The PDK used here is ASAP7 with modified .lib files: the timing, capacitance and power values were changed, while the .lef, .gds and wire RC files are unchanged. All results below are for the modified .lib, and differ from what the original PDK gives.

===== src/rtl/lac_readout.sv =====
// lac_readout: streams `count` bytes from a sample RAM read port, starting at base_adr, over valid/ready.
// Define LAC_READOUT_HEADER_EN to prepend a two-byte big-endian byte-count header to every stream.
module lac_readout #(
    parameter int adr_width = 11
) (
    input  logic                 clk,
    input  logic                 reset_n,
    input  logic                 start,
    input  logic [adr_width-1:0] base_adr,
    input  logic [adr_width:0]   count,
    output logic [adr_width-1:0] ram_adr,
    input  logic [7:0]           ram_dat,
    output logic [7:0]           tx_dat,
    output logic                 tx_valid,
    input  logic                 tx_ready,
    output logic                 busy,
    output logic                 done
);

`ifdef LAC_READOUT_HEADER_EN
    typedef enum logic [1:0] {IDLE, HDR, STREAM, DRAIN} state_t;
`else
    typedef enum logic [1:0] {IDLE, STREAM, DRAIN} state_t;
`endif

    state_t               state;
    state_t               state_nxt;
    logic                 done_nxt;
    logic [adr_width:0]   remaining;
    logic [7:0]           skid [2];
    logic                 rd_ptr;
    logic                 wr_ptr;
    logic [1:0]           fill;
    logic                 pend;
    logic                 accept;
    logic                 pop;
    logic                 push;
    logic                 issue;
    logic [7:0]           push_dat;
    logic [2:0]           level;

`ifdef LAC_READOUT_HEADER_EN
    logic                 hdr_idx;
    logic [15:0]          hdr_word;

    assign hdr_word = 16'(remaining);
`endif

    // tx_valid is a pure function of buffer occupancy, so it never depends on tx_ready.
    assign tx_valid = (fill != 2'd0);
    assign tx_dat   = skid[rd_ptr];
    assign pop      = tx_valid && tx_ready;
    assign accept   = start && (state == IDLE) && !done;

    // A read is issued only if the buffer can hold its data once it returns a cycle later,
    // counting the byte already in flight (pend) and this cycle's pop.
    always_comb begin
        // NOTE: every combinational output gets a default before any branch, so no latch is inferred.
        push     = pend;
        push_dat = ram_dat;
`ifdef LAC_READOUT_HEADER_EN
        if ((state == HDR) && (fill != 2'd2)) begin
            push     = 1'b1;
            push_dat = hdr_idx ? hdr_word[7:0] : hdr_word[15:8];
        end
`endif
        level = 3'(fill) + 3'(push) - 3'(pop);
        issue = 1'b0;
        if ((remaining != '0) && (fill != 2'd2) && (level <= 3'd1)) begin
            if (state == STREAM)
                issue = 1'b1;
`ifdef LAC_READOUT_HEADER_EN
            // Prefetch the first data byte alongside the last header byte to avoid a bubble.
            if ((state == HDR) && hdr_idx && push)
                issue = 1'b1;
`endif
        end
    end

    always_comb begin
        state_nxt = state;
        done_nxt  = 1'b0;
        case (state)
            IDLE: begin
                if (accept) begin
`ifdef LAC_READOUT_HEADER_EN
                    state_nxt = HDR;
`else
                    if (count != '0)
                        state_nxt = STREAM;
                    else
                        done_nxt = 1'b1;
`endif
                end
            end
`ifdef LAC_READOUT_HEADER_EN
            HDR: begin
                if (push && hdr_idx) begin
                    if ((remaining == '0) || (issue && (remaining == (adr_width+1)'(1))))
                        state_nxt = DRAIN;
                    else
                        state_nxt = STREAM;
                end
            end
`endif
            STREAM: begin
                if (issue && (remaining == (adr_width+1)'(1)))
                    state_nxt = DRAIN;
            end
            DRAIN: begin
                if (!pend && (fill == 2'(pop))) begin
                    state_nxt = IDLE;
                    done_nxt  = 1'b1;
                end
            end
            default: state_nxt = IDLE;
        endcase
    end

    always_ff @(posedge clk or negedge reset_n) begin
        if (!reset_n) begin
            state <= IDLE;
            done  <= 1'b0;
            busy  <= 1'b0;
        end else begin
            state <= state_nxt;
            done  <= done_nxt;
            busy  <= (state_nxt != IDLE);
        end
    end

    // NOTE: the skid storage itself is reset (not just its pointers) so tx_dat reads 0 during reset.
    always_ff @(posedge clk or negedge reset_n) begin
        if (!reset_n) begin
            ram_adr   <= '0;
            remaining <= '0;
            pend      <= 1'b0;
            fill      <= 2'd0;
            rd_ptr    <= 1'b0;
            wr_ptr    <= 1'b0;
            skid[0]   <= 8'h00;
            skid[1]   <= 8'h00;
`ifdef LAC_READOUT_HEADER_EN
            hdr_idx   <= 1'b0;
`endif
        end else begin
            pend <= issue;
            if (accept) begin
                ram_adr   <= base_adr;
                remaining <= count;
`ifdef LAC_READOUT_HEADER_EN
                hdr_idx   <= 1'b0;
`endif
            end else if (issue) begin
                ram_adr   <= ram_adr + adr_width'(1);
                remaining <= remaining - (adr_width+1)'(1);
            end
            if (push) begin
                skid[wr_ptr] <= push_dat;
                wr_ptr       <= ~wr_ptr;
            end
            if (pop)
                rd_ptr <= ~rd_ptr;
            fill <= fill + 2'(push) - 2'(pop);
`ifdef LAC_READOUT_HEADER_EN
            if ((state == HDR) && push)
                hdr_idx <= 1'b1;
`endif
        end
    end

endmodule

===== config.mk =====
export PLATFORM = asap7
export DESIGN_NAME = lac_readout
export DESIGN_NICKNAME = d
export VERILOG_FILES = /design/src/rtl/lac_readout.sv
export SDC_FILE = /design/constraint.sdc
export NUM_CORES = 1
export LEC_CHECK = 0
export ABC_AREA = 1
export BUFFER_PORTS_ARGS = -buffer_cell BUFx3_ASAP7_75t_R
export CORE_ASPECT_RATIO = 1.1
export CORE_MARGIN = 0.5
export CORE_UTILIZATION = 35
export CORNER = TC
export CTS_BUF_LIST = BUFx8_ASAP7_75t_R BUFx16f_ASAP7_75t_R
export DETAILED_ROUTE_END_ITERATION = 6
export GPL_TIMING_DRIVEN = 0
export PLACE_DENSITY = 0.61
export SLEW_MARGIN = 15
export SYNTH_ARGS = -nofsm -noshare
export SYNTH_HDL_FRONTEND = slang
export SYNTH_SLANG_ARGS = --single-unit
export TC_NLDM_LIB_FILES = /design/modified/asap7sc7p5t_AO_RVT_TT_nldm_211120.lib /design/modified/asap7sc7p5t_INVBUF_RVT_TT_nldm_220122.lib /design/modified/asap7sc7p5t_OA_RVT_TT_nldm_211120.lib /design/modified/asap7sc7p5t_SIMPLE_RVT_TT_nldm_211120.lib /design/modified/asap7sc7p5t_SEQ_RVT_TT_nldm_220123.lib

===== constraint.sdc =====
# times in ps, capacitances in fF
create_clock -name clk -period 620 [get_ports clk]
set_clock_uncertainty 10 [all_clocks]
set_input_delay 155 -clock clk [delete_from_list [all_inputs] [get_ports clk]]
set_output_delay 155 -clock clk [all_outputs]
set_load 0.5 [all_outputs]

===== asap7_excerpts/config.mk =====
# From asap7/config.mk (excerpt)
# A value set with ?= is a default, which the design's own settings replace.
export DONT_USE_CELLS          = *x1p*_ASAP7* *xp*_ASAP7*
export DONT_USE_CELLS          += SDF* ICG*
export IO_PLACER_H             ?= M4
export IO_PLACER_V             ?= M5
export MIN_ROUTING_LAYER       ?= M2
export MIN_CLK_ROUTING_LAYER   ?= M4
export MAX_ROUTING_LAYER       ?= M7

===== asap7_excerpts/tech.lef =====
# From asap7/lef/asap7_tech_1x_201209.lef (excerpt)
LAYER M1
  TYPE ROUTING ;
  DIRECTION VERTICAL ;
  PITCH 0.036 ;
  WIDTH 0.018 ;
END M1
LAYER M2
  TYPE ROUTING ;
  DIRECTION HORIZONTAL ;
  WIDTH 0.018 ;
  PITCH 0.045 0.036 ;
END M2
LAYER M3
  TYPE ROUTING ;
  DIRECTION VERTICAL ;
  PITCH 0.036 ;
  WIDTH 0.018 ;
END M3
LAYER M4
  TYPE ROUTING ;
  DIRECTION HORIZONTAL ;
  PITCH 0.048 ;
  WIDTH 0.024 ;
END M4
LAYER M5
  TYPE ROUTING ;
  DIRECTION VERTICAL ;
  PITCH 0.048 ;
  WIDTH 0.024 ;
END M5
LAYER M6
  TYPE ROUTING ;
  DIRECTION HORIZONTAL ;
  PITCH 0.064 ;
  WIDTH 0.032 ;
END M6
LAYER M7
  TYPE ROUTING ;
  DIRECTION VERTICAL ;
  PITCH 0.064 ;
  WIDTH 0.032 ;
  TYPE ROUTING ;
  DIRECTION VERTICAL ;
END M7
# From asap7/lef/asap7sc7p5t_28_R_1x_220121a.lef (excerpt)
SITE asap7sc7p5t
  CLASS CORE ;
  SIZE 0.054 BY 0.270 ;
END asap7sc7p5t

===== asap7_excerpts/setRC.tcl =====
# From asap7/setRC.tcl (excerpt)
# kohm/um and fF/um, for estimates until the routed wires are extracted.
set_layer_rc -layer M2 -resistance 4.62311E-02 -capacitance 1.84542E-01
set_layer_rc -layer M3 -resistance 3.63251E-02 -capacitance 1.53955E-01
set_layer_rc -layer M4 -resistance 2.03083E-02 -capacitance 1.89434E-01
set_layer_rc -layer M5 -resistance 1.93005E-02 -capacitance 1.71593E-01
set_layer_rc -layer M6 -resistance 1.18619E-02 -capacitance 1.76146E-01
set_layer_rc -layer M7 -resistance 1.25311E-02 -capacitance 1.47030E-01
set_wire_rc -signal -resistance 3.23151E-02 -capacitance 1.73323E-01
set_wire_rc -clock -resistance 5.13971E-02 -capacitance 1.44549E-01

===== asap7_excerpts/modified/cells.lib =====
/* Modified .lib (not the original ASAP7 values) */
/* Excerpt of the modified library that the flow read. Cells: for some kinds of gate, the type with
   the most total area after synthesis of run 1. It also covers part of the worst setup path after
   layout of run 1. Some of that path's arcs have their delay table, with only the index points near
   the path's slews and loads. Of an arc's conditions, only those that set its delay on the path are
   kept. The other tables are samples, cut to their first index points. All files have the units and
   conditions of the first. Other cells, attributes and tables are omitted. */
/* /design/modified/asap7sc7p5t_AO_RVT_TT_nldm_211120.lib (modified) */
library (asap7sc7p5t_AO_RVT_TT_nldm_211120) {
  delay_model : table_lookup;
  capacitive_load_unit (1,ff);
  leakage_power_unit : "1pW";
  time_unit : "1ps";
  voltage_unit : "1V";
  nom_voltage : 0.7;
  lu_table_template (delay_template_7x7_x1) {
    variable_1 : input_net_transition;
    variable_2 : total_output_net_capacitance;
  }
  power_lut_template (power_template_7x7_x1) {
    variable_1 : input_transition_time;
    variable_2 : total_output_net_capacitance;
  }
  cell (AO21x1_ASAP7_75t_R) {
    area : 0.08748;
    leakage_power () {
      value : 186.853;
    }
    pin (Y) {
      direction : output;
      function : "(A1 * A2) + (B)";
      max_capacitance : 46.08;
      timing () {
        related_pin : "B";
        timing_sense : positive_unate;
        timing_type : combinational;
        when : "(!A1 * A2)";
        cell_fall (delay_template_7x7_x1) {
          index_1 ("40, 80, 160");
          index_2 ("0.72, 1.44");
          values ( \
            "41.9655, 46.5089", \
            "50.9661, 55.7202", \
            "63.9607, 69.0547" \
          );
        }
      }
      internal_power () {
        related_pin : "B";
        when : "(!A1 * !A2)";
        rise_power (power_template_7x7_x1) {
          index_1 ("5, 10");
          index_2 ("0.72, 1.44");
          values ( \
            "0.169801, 0.176612", \
            "0.162812, 0.169238" \
          );
        }
      }
    }
    pin (A1) {
      direction : input;
      capacitance : 0.556025;
    }
    pin (A2) {
      direction : input;
      capacitance : 0.57002;
    }
    pin (B) {
      direction : input;
      capacitance : 0.570737;
    }
  }
}
/* /design/modified/asap7sc7p5t_INVBUF_RVT_TT_nldm_220122.lib (modified) */
library (asap7sc7p5t_INVBUF_RVT_TT_nldm_211120) {
  lu_table_template (delay_template_7x7_x1) {
    variable_1 : input_net_transition;
    variable_2 : total_output_net_capacitance;
  }
  cell (BUFx2_ASAP7_75t_R) {
    area : 0.0729;
    leakage_power () {
      value : 197.818;
    }
    pin (Y) {
      direction : output;
      function : "A";
      max_capacitance : 92.16;
      timing () {
        related_pin : "A";
        timing_sense : positive_unate;
        timing_type : combinational;
        cell_rise (delay_template_7x7_x1) {
          index_1 ("20, 40");
          index_2 ("5.76, 11.52, 23.04, 46.08");
          values ( \
            "53.925, 73.5982, 112.718, 190.709", \
            "63.4802, 83.2375, 122.257, 200.22" \
          );
        }
      }
    }
    pin (A) {
      direction : input;
      capacitance : 0.705248;
    }
  }
  cell (BUFx3_ASAP7_75t_R) {
    area : 0.08748;
    pin (Y) {
      direction : output;
      function : "A";
      max_capacitance : 92.16;
      timing () {
        related_pin : "A";
        timing_sense : positive_unate;
        timing_type : combinational;
        cell_fall (delay_template_7x7_x1) {
          index_1 ("20, 40");
          index_2 ("1.44, 2.88");
          values ( \
            "37.6585, 41.4442", \
            "48.2709, 52.2535" \
          );
        }
      }
    }
    pin (A) {
      direction : input;
      capacitance : 0.831059;
    }
  }
  cell (INVx1_ASAP7_75t_R) {
    area : 0.04374;
    leakage_power () {
      value : 60.879;
    }
    pin (Y) {
      direction : output;
      function : "!A";
      max_capacitance : 46.08;
      timing () {
        related_pin : "A";
        timing_sense : negative_unate;
        timing_type : combinational;
        cell_rise (delay_template_7x7_x1) {
          index_1 ("5, 10, 20");
          index_2 ("0.72, 1.44, 2.88");
          values ( \
            "10.9824, 15.6476, 24.765", \
            "13.832, 18.4693, 27.5275", \
            "18.4332, 24.2771, 33.6517" \
          );
        }
      }
    }
    pin (A) {
      direction : input;
      capacitance : 0.880298;
    }
  }
}
/* /design/modified/asap7sc7p5t_OA_RVT_TT_nldm_211120.lib (modified) */
library (asap7sc7p5t_OA_RVT_TT_nldm_211120) {
  lu_table_template (delay_template_7x7_x1) {
    variable_1 : input_net_transition;
    variable_2 : total_output_net_capacitance;
  }
  cell (OA21x2_ASAP7_75t_R) {
    area : 0.10206;
    leakage_power () {
      value : 192.048;
    }
    pin (Y) {
      direction : output;
      function : "(A1 * B) + (A2 * B)";
      max_capacitance : 92.16;
      timing () {
        related_pin : "A1";
        timing_sense : positive_unate;
        timing_type : combinational;
        cell_rise (delay_template_7x7_x1) {
          index_1 ("5, 10, 20");
          index_2 ("1.44, 2.88, 5.76");
          values ( \
            "36.6007, 43.0001, 54.1072", \
            "39.2398, 45.6348, 56.7282", \
            "44.9839, 51.2818, 62.3947" \
          );
        }
      }
    }
    pin (A1) {
      direction : input;
      capacitance : 0.610152;
    }
    pin (A2) {
      direction : input;
      capacitance : 0.64338;
    }
    pin (B) {
      direction : input;
      capacitance : 0.629919;
    }
  }
}
/* /design/modified/asap7sc7p5t_SIMPLE_RVT_TT_nldm_211120.lib (modified) */
library (asap7sc7p5t_SIMPLE_RVT_TT_nldm_211120) {
  lu_table_template (delay_template_7x7_x1) {
    variable_1 : input_net_transition;
    variable_2 : total_output_net_capacitance;
  }
  power_lut_template (power_template_7x7_x1) {
    variable_1 : input_transition_time;
    variable_2 : total_output_net_capacitance;
  }
  cell (AND3x1_ASAP7_75t_R) {
    area : 0.08748;
    leakage_power () {
      value : 105.798;
    }
    pin (Y) {
      direction : output;
      function : "(A * B * C)";
      max_capacitance : 46.08;
      timing () {
        related_pin : "A";
        timing_sense : positive_unate;
        timing_type : combinational;
        cell_rise (delay_template_7x7_x1) {
          index_1 ("5, 10, 20");
          index_2 ("0.72, 1.44, 2.88");
          values ( \
            "24.3126, 28.511, 35.6912", \
            "25.7509, 30.0019, 37.0995", \
            "28.9323, 33.061, 40.2286" \
          );
        }
      }
    }
    pin (A) {
      direction : input;
      capacitance : 0.802067;
    }
    pin (B) {
      direction : input;
      capacitance : 0.7521;
    }
    pin (C) {
      direction : input;
      capacitance : 0.751114;
    }
  }
  cell (NAND2x1_ASAP7_75t_R) {
    area : 0.08748;
    leakage_power () {
      value : 94.8849;
    }
    pin (Y) {
      direction : output;
      function : "(!A) + (!B)";
      max_capacitance : 46.08;
      timing () {
        related_pin : "A";
        timing_sense : negative_unate;
        timing_type : combinational;
        cell_rise (delay_template_7x7_x1) {
          index_1 ("5, 10");
          index_2 ("0.72, 1.44");
          values ( \
            "11.9337, 15.3425", \
            "13.9064, 17.4271" \
          );
        }
      }
      internal_power () {
        related_pin : "B";
        rise_power (power_template_7x7_x1) {
          index_1 ("5, 10");
          index_2 ("0.72, 1.44");
          values ( \
            "0.186139, 0.193544", \
            "0.178816, 0.184618" \
          );
        }
      }
    }
    pin (A) {
      direction : input;
      capacitance : 1.21793;
    }
    pin (B) {
      direction : input;
      capacitance : 1.21811;
    }
  }
  cell (NOR2x1_ASAP7_75t_R) {
    area : 0.08748;
    leakage_power () {
      value : 86.9866;
    }
    pin (Y) {
      direction : output;
      function : "(!A * !B)";
      max_capacitance : 46.08;
      timing () {
        related_pin : "A";
        timing_sense : negative_unate;
        timing_type : combinational;
        cell_fall (delay_template_7x7_x1) {
          index_1 ("160, 320");
          index_2 ("0.72, 1.44");
          values ( \
            "56.5928, 68.1409", \
            "77.4994, 92.9746" \
          );
        }
      }
    }
    pin (A) {
      direction : input;
      capacitance : 1.49203;
    }
    pin (B) {
      direction : input;
      capacitance : 1.5156;
    }
  }
  cell (OR3x1_ASAP7_75t_R) {
    area : 0.08748;
    leakage_power () {
      value : 110.641;
    }
    pin (Y) {
      direction : output;
      function : "(A) + (B) + (C)";
      max_capacitance : 46.08;
      timing () {
        related_pin : "A";
        timing_sense : positive_unate;
        timing_type : combinational;
        cell_rise (delay_template_7x7_x1) {
          index_1 ("5, 10, 20");
          index_2 ("0.72, 1.44");
          values ( \
            "17.8283, 21.9291", \
            "20.0737, 24.1668", \
            "23.9262, 28.0292" \
          );
        }
      }
    }
    pin (A) {
      direction : input;
      capacitance : 0.67432;
    }
    pin (B) {
      direction : input;
      capacitance : 0.630491;
    }
    pin (C) {
      direction : input;
      capacitance : 0.630817;
    }
  }
  cell (TIEHIx1_ASAP7_75t_R) {
    area : 0.04374;
    leakage_power () {
      value : 0.815455;
    }
    pin (H) {
      direction : output;
      function : "1";
    }
  }
  cell (XOR2x2_ASAP7_75t_R) {
    area : 0.16038;
    leakage_power () {
      value : 344.585;
    }
    pin (Y) {
      direction : output;
      function : "(A * !B) + (!A * B)";
      max_capacitance : 92.16;
      timing () {
        related_pin : "A";
        timing_sense : positive_unate;
        timing_type : combinational;
        when : "!B";
        cell_rise (delay_template_7x7_x1) {
          index_1 ("5, 10, 20");
          index_2 ("1.44, 2.88");
          values ( \
            "25.533, 29.8633", \
            "26.8701, 31.1975", \
            "29.3494, 33.6566" \
          );
        }
      }
    }
    pin (A) {
      direction : input;
      capacitance : 1.35363;
    }
    pin (B) {
      direction : input;
      capacitance : 1.42889;
    }
  }
}
/* /design/modified/asap7sc7p5t_SEQ_RVT_TT_nldm_220123.lib (modified) */
library (asap7sc7p5t_SEQ_RVT_TT_nldm_220123) {
  lu_table_template (delay_template_7x7) {
    variable_1 : input_net_transition;
    variable_2 : total_output_net_capacitance;
  }
  power_lut_template (passive_power_template_7x1) {
    variable_1 : input_transition_time;
  }
  cell (DFFASRHQNx1_ASAP7_75t_R) {
    area : 0.37908;
    leakage_power () {
      value : 291.441;
    }
    pin (QN) {
      direction : output;
      function : "IQN";
      max_capacitance : 46.08;
      timing () {
        related_pin : "CLK";
        timing_sense : non_unate;
        timing_type : rising_edge;
        cell_rise (delay_template_7x7) {
          index_1 ("20, 40");
          index_2 ("0.72, 1.44");
          values ( \
            "66.512, 72.6506", \
            "73.0953, 79.2152" \
          );
        }
      }
    }
    pin (CLK) {
      direction : input;
      capacitance : 0.578624;
      internal_power () {
        when : "(!D * !RESETN * !SETN * !QN)";
        rise_power (passive_power_template_7x1) {
          index_1 ("5, 10, 20");
          values ( \
            "0.37649, 0.372392, 0.365511" \
          );
        }
      }
    }
    pin (D) {
      direction : input;
      capacitance : 0.702099;
    }
    pin (RESETN) {
      direction : input;
      capacitance : 0.924737;
    }
    pin (SETN) {
      direction : input;
      capacitance : 1.34931;
    }
    ff (IQN,IQNN) {
      clear : "!SETN";
      clocked_on : "CLK";
      next_state : "!D";
      preset : "!RESETN";
    }
  }
}

(results with the modified .lib)
Cells and area after synthesis of run 1, for the excerpt's cell types
Cells by type
  DFFASRHQNx1: count 48, area 18.196 µm²
  AO21x1: count 32, area 2.799 µm²
  NAND2x1: count 31, area 2.712 µm²
  AND3x1: count 30, area 2.624 µm²
  NOR2x1: count 22, area 1.925 µm²
  XOR2x2: count 11, area 1.764 µm²
  INVx1: count 34, area 1.487 µm²
  OA21x2: count 12, area 1.225 µm²
  BUFx2: count 11, area 0.802 µm²
  OR3x1: count 3, area 0.262 µm²
  TIEHIx1: count 1, area 0.044 µm²
  other types (17): count 86, area 9.929 µm²
  all cells: count 321, area 43.769 µm²

Slew, load and delay along the final worst setup path of run 1
With extracted wires. A load is pins plus wire; the timer also models wire resistance, so a delay can differ from the table's value at that load.
Start of the path
  kind: reg-to-output
  clock arrival at the launching flip-flop: 93.9 ps
Arcs
  DFFASRHQNx1: timing arc CLK -> QN, transitions rise -> rise, input wire delay 0.0 ps, input slew 36.0 ps, load 0.77 fF, arc delay 72.2 ps
  BUFx2: timing arc A -> Y, transitions rise -> rise, input wire delay 0.1 ps, input slew 22.6 ps, load 20.18 fF, arc delay 102.2 ps
  NOR2x1: timing arc A -> Y, transitions rise -> fall, input wire delay 3.0 ps, input slew 166.7 ps, load 0.77 fF, arc delay 58.3 ps
  AO21x1: timing arc B -> Y, transitions fall -> fall, input wire delay 0.1 ps, input slew 61.0 ps, load 1.04 fF, arc delay 48.7 ps
  BUFx3: timing arc A -> Y, transitions fall -> fall, input wire delay 0.1 ps, input slew 21.5 ps, load 0.61 fF, arc delay 36.2 ps
End of the path
  arrival time: 414.9 ps
  required time: 455.0 ps
  slack: 40.1 ps

(results with the modified .lib)
==> results.py, run 1 <==
metrics = {
    "timing": {
        "slew_headroom": 0.2775,
        "final_hold_viol_count": 0,
        "whs_ps": 67.62,
        "setup_viol": 0,
        "rsz0062_at_grt": "no",
        "final.setup.tns_ps": 0,
        "fin_crit_ps": 579.9,
        "period_share": 0.9353,
        "tightest_slew_ps": 231.2,
        "clock.fmax_ghz": 1.724,
        "slew_violations": 0,
    },
    "setup_path": {
        "path_buf_inv": 2,
        "max_stage_delay_ps": 102,
        "crit_slowest_cell": "BUFx2",
        "endpoint_kind": "output pin",
        "crit_chain": "BUFx2 > NOR2x1 > AO21x1 > BUFx3",
        "path_class": "reg -> out",
        "cp.arrival_ps": 415,
        "worst-path-max-fanout": 17,
        "crit_family": "buffers and inverters",
        "crit_path_start_kind": "flop",
        "cp.required_ps": 455,
    },
    "yosys": {
        "synth_adder_area_share": 0,
        "synth_top_cell_by_area": "DFFASRHQNx1",
        "yosysTopAreaCellShare": 0.4157,
        "synth_xor_area_frac": 0.05496,
        "synth_area_per_cell_um2": 0.1364,
        "ys_ff_latch": 48,
        "netlist_instances": 321,
        "synth_comb_area_leader": "simple AND/OR/NAND/NOR gates",
        "synth.top_cells.by_area": "DFFASRHQNx1 (42%), AO21x1 (6.4%), AOI21x1 (6.4%)",
        "netlist_area_um2": 43.77,
        "ys_types": 28,
        "ys_warn_count": 1,
        "synthSimpleGateAreaFrac": 0.2655,
        "synth-seq-area-share": 0.4157,
        "synth_compound_area_frac": 0.1945,
    },
    "route": {
        "wl_m2_um": 331,
        "drc": 0,
        "m3RoutedLength_um": 435,
        "vias_per_cell": 6.052,
        "drt-total-wl_um": 847,
        "first_pass_iters": 2,
        "drtIter0Drc": 49,
        "dr_wl_m4_um": 56,
        "vias": 3129,
        "wl_per_cell_um": 1.638,
        "drtAntennaViolNets": 0,
    },
    "cts": {
        "cts_tree": "done",
        "clk_latency_ps": 95,
        "postCtsSetupBuffers": 0,
        "cts.root.buffer_cell": "BUFx8",
        "cts_resized": 0,
        "holdBufCountCts": 0,
        "cts_max_level": 2,
        "cts_buffer_depth": 2,
        "cts_sinks": 48,
        "cts_inserted_buffers": 5,
        "clk_pin_slew_ps": 37,
    },
    "global_routing": {
        "gr-total-overflow": 0,
        "grt_pass1_wl_um": 1435,
        "grt_max_degree": 49,
        "grt_pass1_vias": 3171,
        "grt_use_total": 0.07456,
    },
    "placement": {
        "detailed_place_hpwl_um": 640.6,
        "gp_congestion": 0.4918,
        "numPortBuffers": 56,
        "postPlaceCellArea_um2": 53.25,
    },
    "pwr": {
        "irDropWorstVdd_uv": 5859,
        "leakage_nw": 47.88,
        "p_int_w": 0.0005157,
        "netSwitchingFraction": 0.3880,
        "power_switching_w": 0.0003270,
        "seqPwrFrac": 0.309,
        "power_density_nw_per_um2": 15520,
        "comb_power_share": 0.590,
        "clock_power_share": 0.101,
    },
    "die": {
        "rows": 43,
        "num_io_pins": 57,
        "dieArea_um2": 148.4,
        "start_util": 0.3562,
        "die_w_um": 11.66,
        "core_area_um2": 122.9,
        "die_y_um": 12.73,
    },
    "layout": {
        "design_area_um2": 54.31,
        "layout-drive-gt1-share": 0.3132,
        "nets": 465,
        "area_growth_pct": 24.08,
        "n_antenna_cell": 0,
    },
    "run_status": {
        "outcome": "complete, no violations",
    },
    "job": {
        "drv_cap": 0,
    },
    "min_path": {
        "hold_class": "reg -> reg",
    },
}
## power groups by stage
stage / clock network, W / logic [W] / registers [W]
detailed placement: 0 / 0.000503 / 0.000266
finish: 0.0000847 / 0.000497 / 0.000261
CTS: 0.0000864 / 0.000501 / 0.000261
global placement: 0 / 0.000499 / 0.000265
global route: 0.0000886 / 0.000522 / 0.000264
floorplan: 0 / 0.000412 / 0.000261
## final cells by class
type,instances,area (um2)
Buffer,13,1.283
Clock buffer,5,0.8748
Clock inverter,3,0.2624
Fill cell,690,68.57
Inverter,36,1.633
Multi-Input combinational cell,222,22.54
Sequential cell,48,18.20
Tap cell,86,2.508
Tie cell,48,2.100
Timing Repair Buffer,56,4.913
## worst reg2reg max path, delay by kind of cell (launching register included)
| kind | cells | stage delay [ps] |
|---|---|---|
| buffers and inverters | 2 | 123 |
| AND/OR/NAND/NOR | 4 | 122 |
| flip-flops | 1 | 113 |
| XOR/XNOR | 1 | 63 |
| AO/OA/AOI/OAI | 2 | 57 |
## per-layer routing
| metal | vias up | GRT usage | part of all wire |
|---|---|---|---|
| M7 | - | 0 | 0 |
| M6 | 0 | 0 | 0 |
| M1 | 1224 | - | - |
| M4 | 29 | 0.01841 | 0.066 |
| M5 | 0 | 0.01992 | 0.027 |
| M2 | 1733 | 0.1653 | 0.39 |
| M3 | 143 | 0.1579 | 0.51 |
## per-stage QoR
| step | cells | power [W] | utilization | setup slack (ps) |
|---|---|---|---|---|
| final | 517 | 0.0008427 | 0.4420 | 40.11 |
| after floorplan | 368 | 0.0006728 | - | 136.4 |
| after detailed placement | 510 | 0.0007685 | 0.4333 | 66.44 |
| after global routing | 517 | 0.0008745 | 0.4420 | 24.42 |
| after global placement | 510 | 0.0007645 | 0.4332 | 65.19 |
| after CTS | 517 | 0.0008490 | 0.4420 | 36.85 |
## placed cells by master, fill, tap and decap left out, drive strengths merged
cell type / synthesis / layout
AOI21: 24 / 24
AND2: 22 / 22
AOI22: 2 / 2
INV: 36 / 39
DFFASRHQN: 48 / 48
AO32: 1 / 1
OA21: 12 / 12
NAND2: 35 / 35
XOR2: 11 / 11
OAI21: 10 / 10
NAND3: 2 / 2
TIEHI: 1 / 48
NOR2: 22 / 22
OR3: 3 / 3
AND3: 30 / 30
OR2: 1 / 1
XNOR2: 4 / 4
OA211: 1 / 1
AO21: 32 / 32
AND4: 7 / 7
AND5: 2 / 2
OR4: 1 / 1
BUF: 14 / 74
## cell usage after synthesis, drive strengths merged
cell        n
DFFASRHQN  48
AOI22       2
OR2         1
XNOR2       4
NOR2       22
AND3       30
BUF        14
OA21       12
AND2       22
OR4         1
AND4        7
INV        36
AO21       32
NAND3       2
OAI21      10
TIEHI       1
NAND2      35
OA211       1
XOR2       11
AND5        2
OR3         3
AO32        1
AOI21      24
## sequential cells by signal (all words and copies together) (netlist names)
signal / cells
ram_adr: 11
wr_ptr: 1
remaining: 12
state: 2
busy: 1
fill: 2
done: 1
skid: 16
pend: 1
rd_ptr: 1
## cells by family (layout without fill, tap and decap cells)
| group | after synthesis | in the layout |
|---|---|---|
| and+or+nand+nor | 125 | 125 |
| AOI/OAI and AO/OA | 82 | 82 |
| buffers and inverters | 50 | 113 |
| DFF | 48 | 48 |
| xor gates and xnor gates | 15 | 15 |
| other | 1 | 48 |
## path summary, 6_finish.rpt
check	to	depth (start not counted)	slack, ps	from
worst max-delay path	tx_dat[7]	4	40	rd_ptr
worst min-delay path	ram_adr[4]	1	68	ram_adr[4]
worst max register to register	ram_adr[10]	9	112	pend
worst min register to register	ram_adr[4]	1	68	ram_adr[4]
max in group asynchronous	ram_adr[4]	1	447	reset_n
min in group asynchronous	done	1	105	reset_n
Power figures use the tool's default switching activity.
==> run 2, diff against run 1 <==
--- a/config.mk
+++ b/config.mk
@@ -14,7 +14,7 @@
 export CTS_BUF_LIST = BUFx8_ASAP7_75t_R BUFx16f_ASAP7_75t_R
 export DETAILED_ROUTE_END_ITERATION = 6
 export GPL_TIMING_DRIVEN = 0
-export PLACE_DENSITY = 0.61
+export PLACE_DENSITY = 0.62
 export SLEW_MARGIN = 15
 export SYNTH_ARGS = -nofsm -noshare
 export SYNTH_HDL_FRONTEND = slang
(results with the modified .lib)
==> run 2 against run 1 <==
  * Critical endpoint is now tx_dat[0]
  * Wire length rose by 0.59%
  * Register-to-register slack got worse by 2 ps
  * Sequential share of layout area barely moved
  * Highest routed layer unchanged
  * Clock power rose by 5.4%
  * Largest power group unchanged
  * Final cell count did not move
  * Combinational power barely moved
  * Non-clock buffer count did not move
  * First-iteration DRC count rose by 4.1%
  * Design area rose by 0.13%
  * Die area did not move
==> results.py, run 2 (synthesized netlist as in run 1, its figures left out) <==
metrics = {
    "setup_path": {
        "path_class": "reg -> out",
        "path_buf_inv": 2,
        "cp.required_ps": 455,
        "crit_family": "buffers and inverters",
        "crit_path_start_kind": "flop",
        "worst-path-max-fanout": 17,
        "max_stage_delay_ps": 102,
        "crit_chain": "BUFx2 > NOR2x1 > AO21x1 > BUFx3",
        "crit_slowest_cell": "BUFx2",
        "rr_endpoint": "ram_adr[10]",
        "endpoint_kind": "output pin",
        "timing.rr.start": "pend",
        "cp.arrival_ps": 411,
        "r2r_slack_ps": 110,
        "r2r_cells": 9,
    },
    "die": {
        "dieArea_um2": 148.4,
        "core_area_um2": 122.9,
        "num_io_pins": 57,
        "die_w_um": 11.66,
        "die_y_um": 12.73,
        "rows": 43,
        "start_util": 0.3562,
    },
    "min_path": {
        "hold_depth": 1,
        "hold_class": "reg -> reg",
        "min_from": "ram_adr[4]",
        "holdPathEnd": "ram_adr[4]",
    },
    "cts": {
        "clk_latency_ps": 95,
        "cts_sinks": 48,
        "cts_tree": "done",
        "cts.root.buffer_cell": "BUFx8",
        "cts_inserted_buffers": 5,
        "cts_buffer_depth": 2,
        "cts_max_level": 2,
        "clk_pin_slew_ps": 37,
        "postCtsSetupBuffers": 0,
    },
    "timing": {
        "fin_crit_ps": 576.0,
        "tightest_slew_ps": 231.8,
        "slew_violations": 0,
        "rsz0062_at_grt": "no",
        "setup_viol": 0,
        "final.setup.tns_ps": 0,
        "clock.fmax_ghz": 1.736,
        "slew_headroom": 0.2757,
        "period_share": 0.9290,
        "final_hold_viol_count": 0,
    },
    "route": {
        "drc": 0,
        "m3RoutedLength_um": 427,
        "dr_wl_m4_um": 73,
        "vias": 3132,
        "drtAntennaViolNets": 0,
        "highest_layer": "M5",
        "drtIter0Drc": 51,
        "first_pass_iters": 4,
        "vias_per_cell": 6.058,
        "drt-total-wl_um": 852,
        "wl_m2_um": 330,
        "wl_per_cell_um": 1.648,
    },
    "pwr": {
        "power_density_nw_per_um2": 15610,
        "leakage_nw": 48.07,
        "irDropWorstVdd_uv": 5183,
    },
    "layout": {
        "design_area_um2": 54.38,
        "nets": 465,
        "n_antenna_cell": 0,
        "final_cell_mix": "BUFx3 (55), DFFASRHQNx1 (48), TIEHIx1 (48), INVx1 (34), AO21x1 (32)",
        "largest_register_ff_count": 16,
        "largest_register": "skid",
        "layout-drive-gt1-share": 0.3132,
        "reg_top3": "skid (16), remaining (12), ram_adr (11)",
        "final_common_cell": "BUFx3",
        "final_core_util": 0.4426,
        "fillers": 653,
        "area_growth_pct": 24.25,
    },
    "placement": {
        "postPlaceCellArea_um2": 53.25,
        "numPortBuffers": 56,
        "detailed_place_hpwl_um": 636.3,
        "gp_congestion": 0.5041,
    },
    "global_routing": {
        "grt_pass1_vias": 3015,
        "grt_pass1_wl_um": 1407,
        "grt_use_total": 0.07366,
        "gr-total-overflow": 0,
        "grt_max_degree": 49,
    },
    "run_status": {
        "outcome": "complete, no violations",
    },
    "job": {
        "drv_cap": 0,
    },
}
## run 2: cell types whose count changed in the layout (fill, tap and decap cells not counted)
cell	delta
BUFx8	+1
INVx2	+1
INVx3	-2
INVx5	+1
INVx6	-1
## run 2: how the worst max path moves through the flow
stage / from / endpoint / slack, ps / depth (start not counted)
2_1_floorplan: start / state[0] / 136 / 7
3_3_place_gp: start / state[0] / 64 / 8
3_5_place_dp: start / state[0] / 66 / 8
4_1_cts: rd_ptr / tx_dat[6] / 3 / 5
5_1_grt: rd_ptr / tx_dat[0] / 20 / 4
6_report: rd_ptr / tx_dat[0] / 44 / 4
## run 2: routing by layer
metal	track usage	up-vias
M5	0.01881	0
M4	0.02166	26
M1	-	1224
M6	0	0
M7	0	-
M2	0.1693	1727
M3	0.1493	155
## run 2: layout make-up
type / count / area [um2] / share of cell area
Tap cell: 86 / 2.508 / 0.04611
Buffer: 13 / 1.283 / 0.02359
Tie cell: 48 / 2.100 / 0.03861
Multi-Input combinational cell: 222 / 22.54 / 0.4145
Clock inverter: 2 / 0.1604 / 0.002949
Clock buffer: 6 / 1.050 / 0.01930
Timing Repair Buffer: 56 / 4.913 / 0.09035
Inverter: 36 / 1.633 / 0.03003
Sequential cell: 48 / 18.20 / 0.3346
## run 2: through the flow
step                      worst slack (ps)  cells  hold WS, ps   power, W
final                                43.99    517        67.77  0.0008492
after CTS                            2.888    518        68.42  0.0008558
after detailed placement             66.12    510        69.75  0.0007685
after global placement               63.61    510        68.59  0.0007651
after global routing                 19.89    517        70.94  0.0008798
after floorplan                      136.4    368        66.19  0.0006728
## run 2: worst reg2reg max path, delay by kind of cell, from the launching register on
family,cells,stage delay (ps)
AO/OA/AOI/OAI,2,58
XOR/XNOR,1,64
buffers and inverters,2,122
flip-flops,1,113
AND/OR/NAND/NOR,4,123
## run 2: repair_timing
action                                  CTS  global route
endpoints found under the setup margin    0             1
resized for setup                         0             0
hold buffers                              0             0
## run 2: where the power goes
part | internal, W | switching, W | total, W | leakage, nW
registers | 0.000215 | 0.0000460 | 0.000261 | 8.64
clock network | 0.0000495 | 0.0000398 | 0.0000893 | 2.29
logic | 0.000258 | 0.000241 | 0.000499 | 37.1
==> run 3, diff against run 2 <==
--- a/config.mk
+++ b/config.mk
@@ -7,6 +7,9 @@
 export LEC_CHECK = 0
 export ABC_AREA = 1
 export BUFFER_PORTS_ARGS = -buffer_cell BUFx3_ASAP7_75t_R
+export CAP_MARGIN = 20
+export CELL_PAD_IN_SITES_DETAIL_PLACEMENT = 0
+export CELL_PAD_IN_SITES_GLOBAL_PLACEMENT = 1
 export CORE_ASPECT_RATIO = 1.1
 export CORE_MARGIN = 0.5
 export CORE_UTILIZATION = 35
@@ -14,7 +17,7 @@
 export CTS_BUF_LIST = BUFx8_ASAP7_75t_R BUFx16f_ASAP7_75t_R
 export DETAILED_ROUTE_END_ITERATION = 6
 export GPL_TIMING_DRIVEN = 0
-export PLACE_DENSITY = 0.62
+export PLACE_DENSITY = 0.72
 export SLEW_MARGIN = 15
 export SYNTH_ARGS = -nofsm -noshare
 export SYNTH_HDL_FRONTEND = slang
(results with the modified .lib)
==> run 3 against run 2 <==
  * Hold slack improved by 0.24 ps
  * Final cell count unchanged
  * Via count about the same
==> results.py, run 3 (synthesized netlist as in run 1, its figures left out) <==
metrics = {
    "cts": {
        "cts_sinks": 48,
        "clk_pin_slew_ps": 36,
        "clk_latency_ps": 95,
        "cts_inserted_buffers": 5,
        "cts.root.buffer_cell": "BUFx8",
        "cts_buffer_depth": 2,
        "holdBufCountCts": 0,
        "cts_tree": "done",
        "cts_max_level": 2,
    },
    "run_status": {
        "outcome": "complete, no violations",
    },
    "pwr": {
        "power_density_nw_per_um2": 15740,
        "leakage_nw": 48.50,
        "irDropWorstVdd_uv": 5658,
        "finalPower_w": 0.0008585,
    },
    "die": {
        "start_util": 0.3562,
        "die_w_um": 11.66,
        "core_area_um2": 122.9,
        "rows": 43,
        "die_y_um": 12.73,
        "dieArea_um2": 148.4,
        "num_io_pins": 57,
    },
    "timing": {
        "slew_headroom": 0.2523,
        "period_share": 0.9286,
        "fin_crit_ps": 575.7,
        "clock.fmax_ghz": 1.737,
        "final_hold_viol_count": 0,
        "final.setup.tns_ps": 0,
        "setup_viol": 0,
        "final.setup.worst_slack_ps": 44.25,
        "slew_violations": 0,
        "rsz0062_at_grt": "no",
        "tightest_slew_ps": 239.3,
    },
    "route": {
        "vias": 3131,
        "vias_per_cell": 6.056,
        "drtAntennaViolNets": 0,
        "drc": 0,
        "first_pass_iters": 3,
        "drt-total-wl_um": 855,
        "wl_per_cell_um": 1.654,
        "drtIter0Drc": 58,
    },
    "setup_path": {
        "rr_endpoint": "remaining[4]",
        "cp.required_ps": 455,
        "cp-endpoint": "tx_dat[0]",
        "r2r_slack_ps": 112,
        "path_class": "reg -> out",
        "crit_path_start_kind": "flop",
        "startpoint": "rd_ptr",
        "endpoint_kind": "output pin",
        "worst-path-max-fanout": 17,
        "r2r_cells": 9,
        "timing.rr.start": "pend",
        "cp.arrival_ps": 411,
    },
    "global_routing": {
        "grt_pass1_wl_um": 1423,
        "grt_use_total": 0.07423,
        "grt_max_degree": 49,
        "grt_pass1_vias": 3096,
        "gr-total-overflow": 0,
    },
    "layout": {
        "nets": 465,
        "largest_register": "skid",
        "final_cell_mix": "BUFx3 (55), DFFASRHQNx1 (48), TIEHIx1 (48), INVx1 (34), AO21x1 (32)",
        "fillers": 657,
        "layout-drive-gt1-share": 0.3132,
        "largest_register_ff_count": 16,
        "final_common_cell": "BUFx3",
        "n_antenna_cell": 0,
        "area_growth_pct": 24.62,
        "reg_top3": "skid (16), remaining (12), ram_adr (11)",
    },
    "placement": {
        "numPortBuffers": 56,
        "detailed_place_hpwl_um": 641.2,
        "pre_cts_ws_ps": 64.04,
        "gp_congestion": 0.4912,
    },
    "min_path": {
        "hold_class": "reg -> reg",
    },
    "job": {
        "drv_cap": 0,
    },
}
[run 3: cell types whose count changed in the layout (fill, tap and decap cells not counted)]
cell     delta
INVx3       +1
INVx2       -1
BUFx16f     +1
BUFx8       -1
[run 3: power by group]
group	leakage [nW]	total, W	switching, W	internal (W)
clock network	2.72	0.0000989	0.0000411	0.0000578
registers	8.64	0.000260	0.0000455	0.000215
logic	37.1	0.000499	0.000241	0.000258
[run 3: repair_timing]
action	4_1_cts	5_1_grt
setup endpoints to repair	0	1
resized for setup	0	0
setup buffers	0	0
[run 3: worst min path at each step]
stage / depth (start not counted) / startpoint / slack [ps] / endpoint
floorplan: 1 / ram_adr[4] / 66 / ram_adr[4]
global placement: 1 / ram_adr[4] / 69 / ram_adr[4]
detailed placement: 1 / ram_adr[4] / 70 / ram_adr[4]
CTS: 1 / ram_adr[4] / 68 / ram_adr[4]
global route: 1 / ram_adr[4] / 70 / ram_adr[4]
finish: 1 / ram_adr[4] / 68 / ram_adr[4]
[run 3: layer usage]
| metal | vias up | wire length (um) | global-route usage | share of wire |
|---|---|---|---|---|
| M3 | 142 | 448 | 0.1599 | 0.52 |
| M1 | 1224 | - | - | - |
| M2 | 1733 | 335 | 0.1644 | 0.39 |
| M6 | 0 | 0 | 0 | 0 |
| M4 | 32 | 53 | 0.01949 | 0.062 |
| M7 | - | 0 | 0 | 0 |
| M5 | 0 | 18 | 0.01494 | 0.021 |
[run 3: stage by stage]
step	hold slack [ps]	util	instances	area, um2
2_1_floorplan	66.19	-	368	45.82
3_3_place_gp	68.86	0.4332	510	53.23
3_5_place_dp	69.86	0.4333	510	53.25
4_1_cts	68.37	0.4445	518	54.62
5_1_grt	70.05	0.4439	517	54.54
6_report	68.01	0.4439	517	54.54
[run 3: layout make-up]
class,instances,area (um2),share of cell area
Buffer,13,1.283,0.02352
Clock buffer,6,1.196,0.02192
Clock inverter,2,0.1750,0.003208
Inverter,36,1.633,0.02994
Multi-Input combinational cell,222,22.54,0.4133
Sequential cell,48,18.20,0.3336
Tap cell,86,2.508,0.04598
Tie cell,48,2.100,0.03849
Timing Repair Buffer,56,4.913,0.09008
[run 3: critical path, cell delays in order, from the launching register on]
cell and delay, ps:
DFFASRHQNx1 72, BUFx2 104, NOR2x1 56, AO21x1 47, BUFx3 35
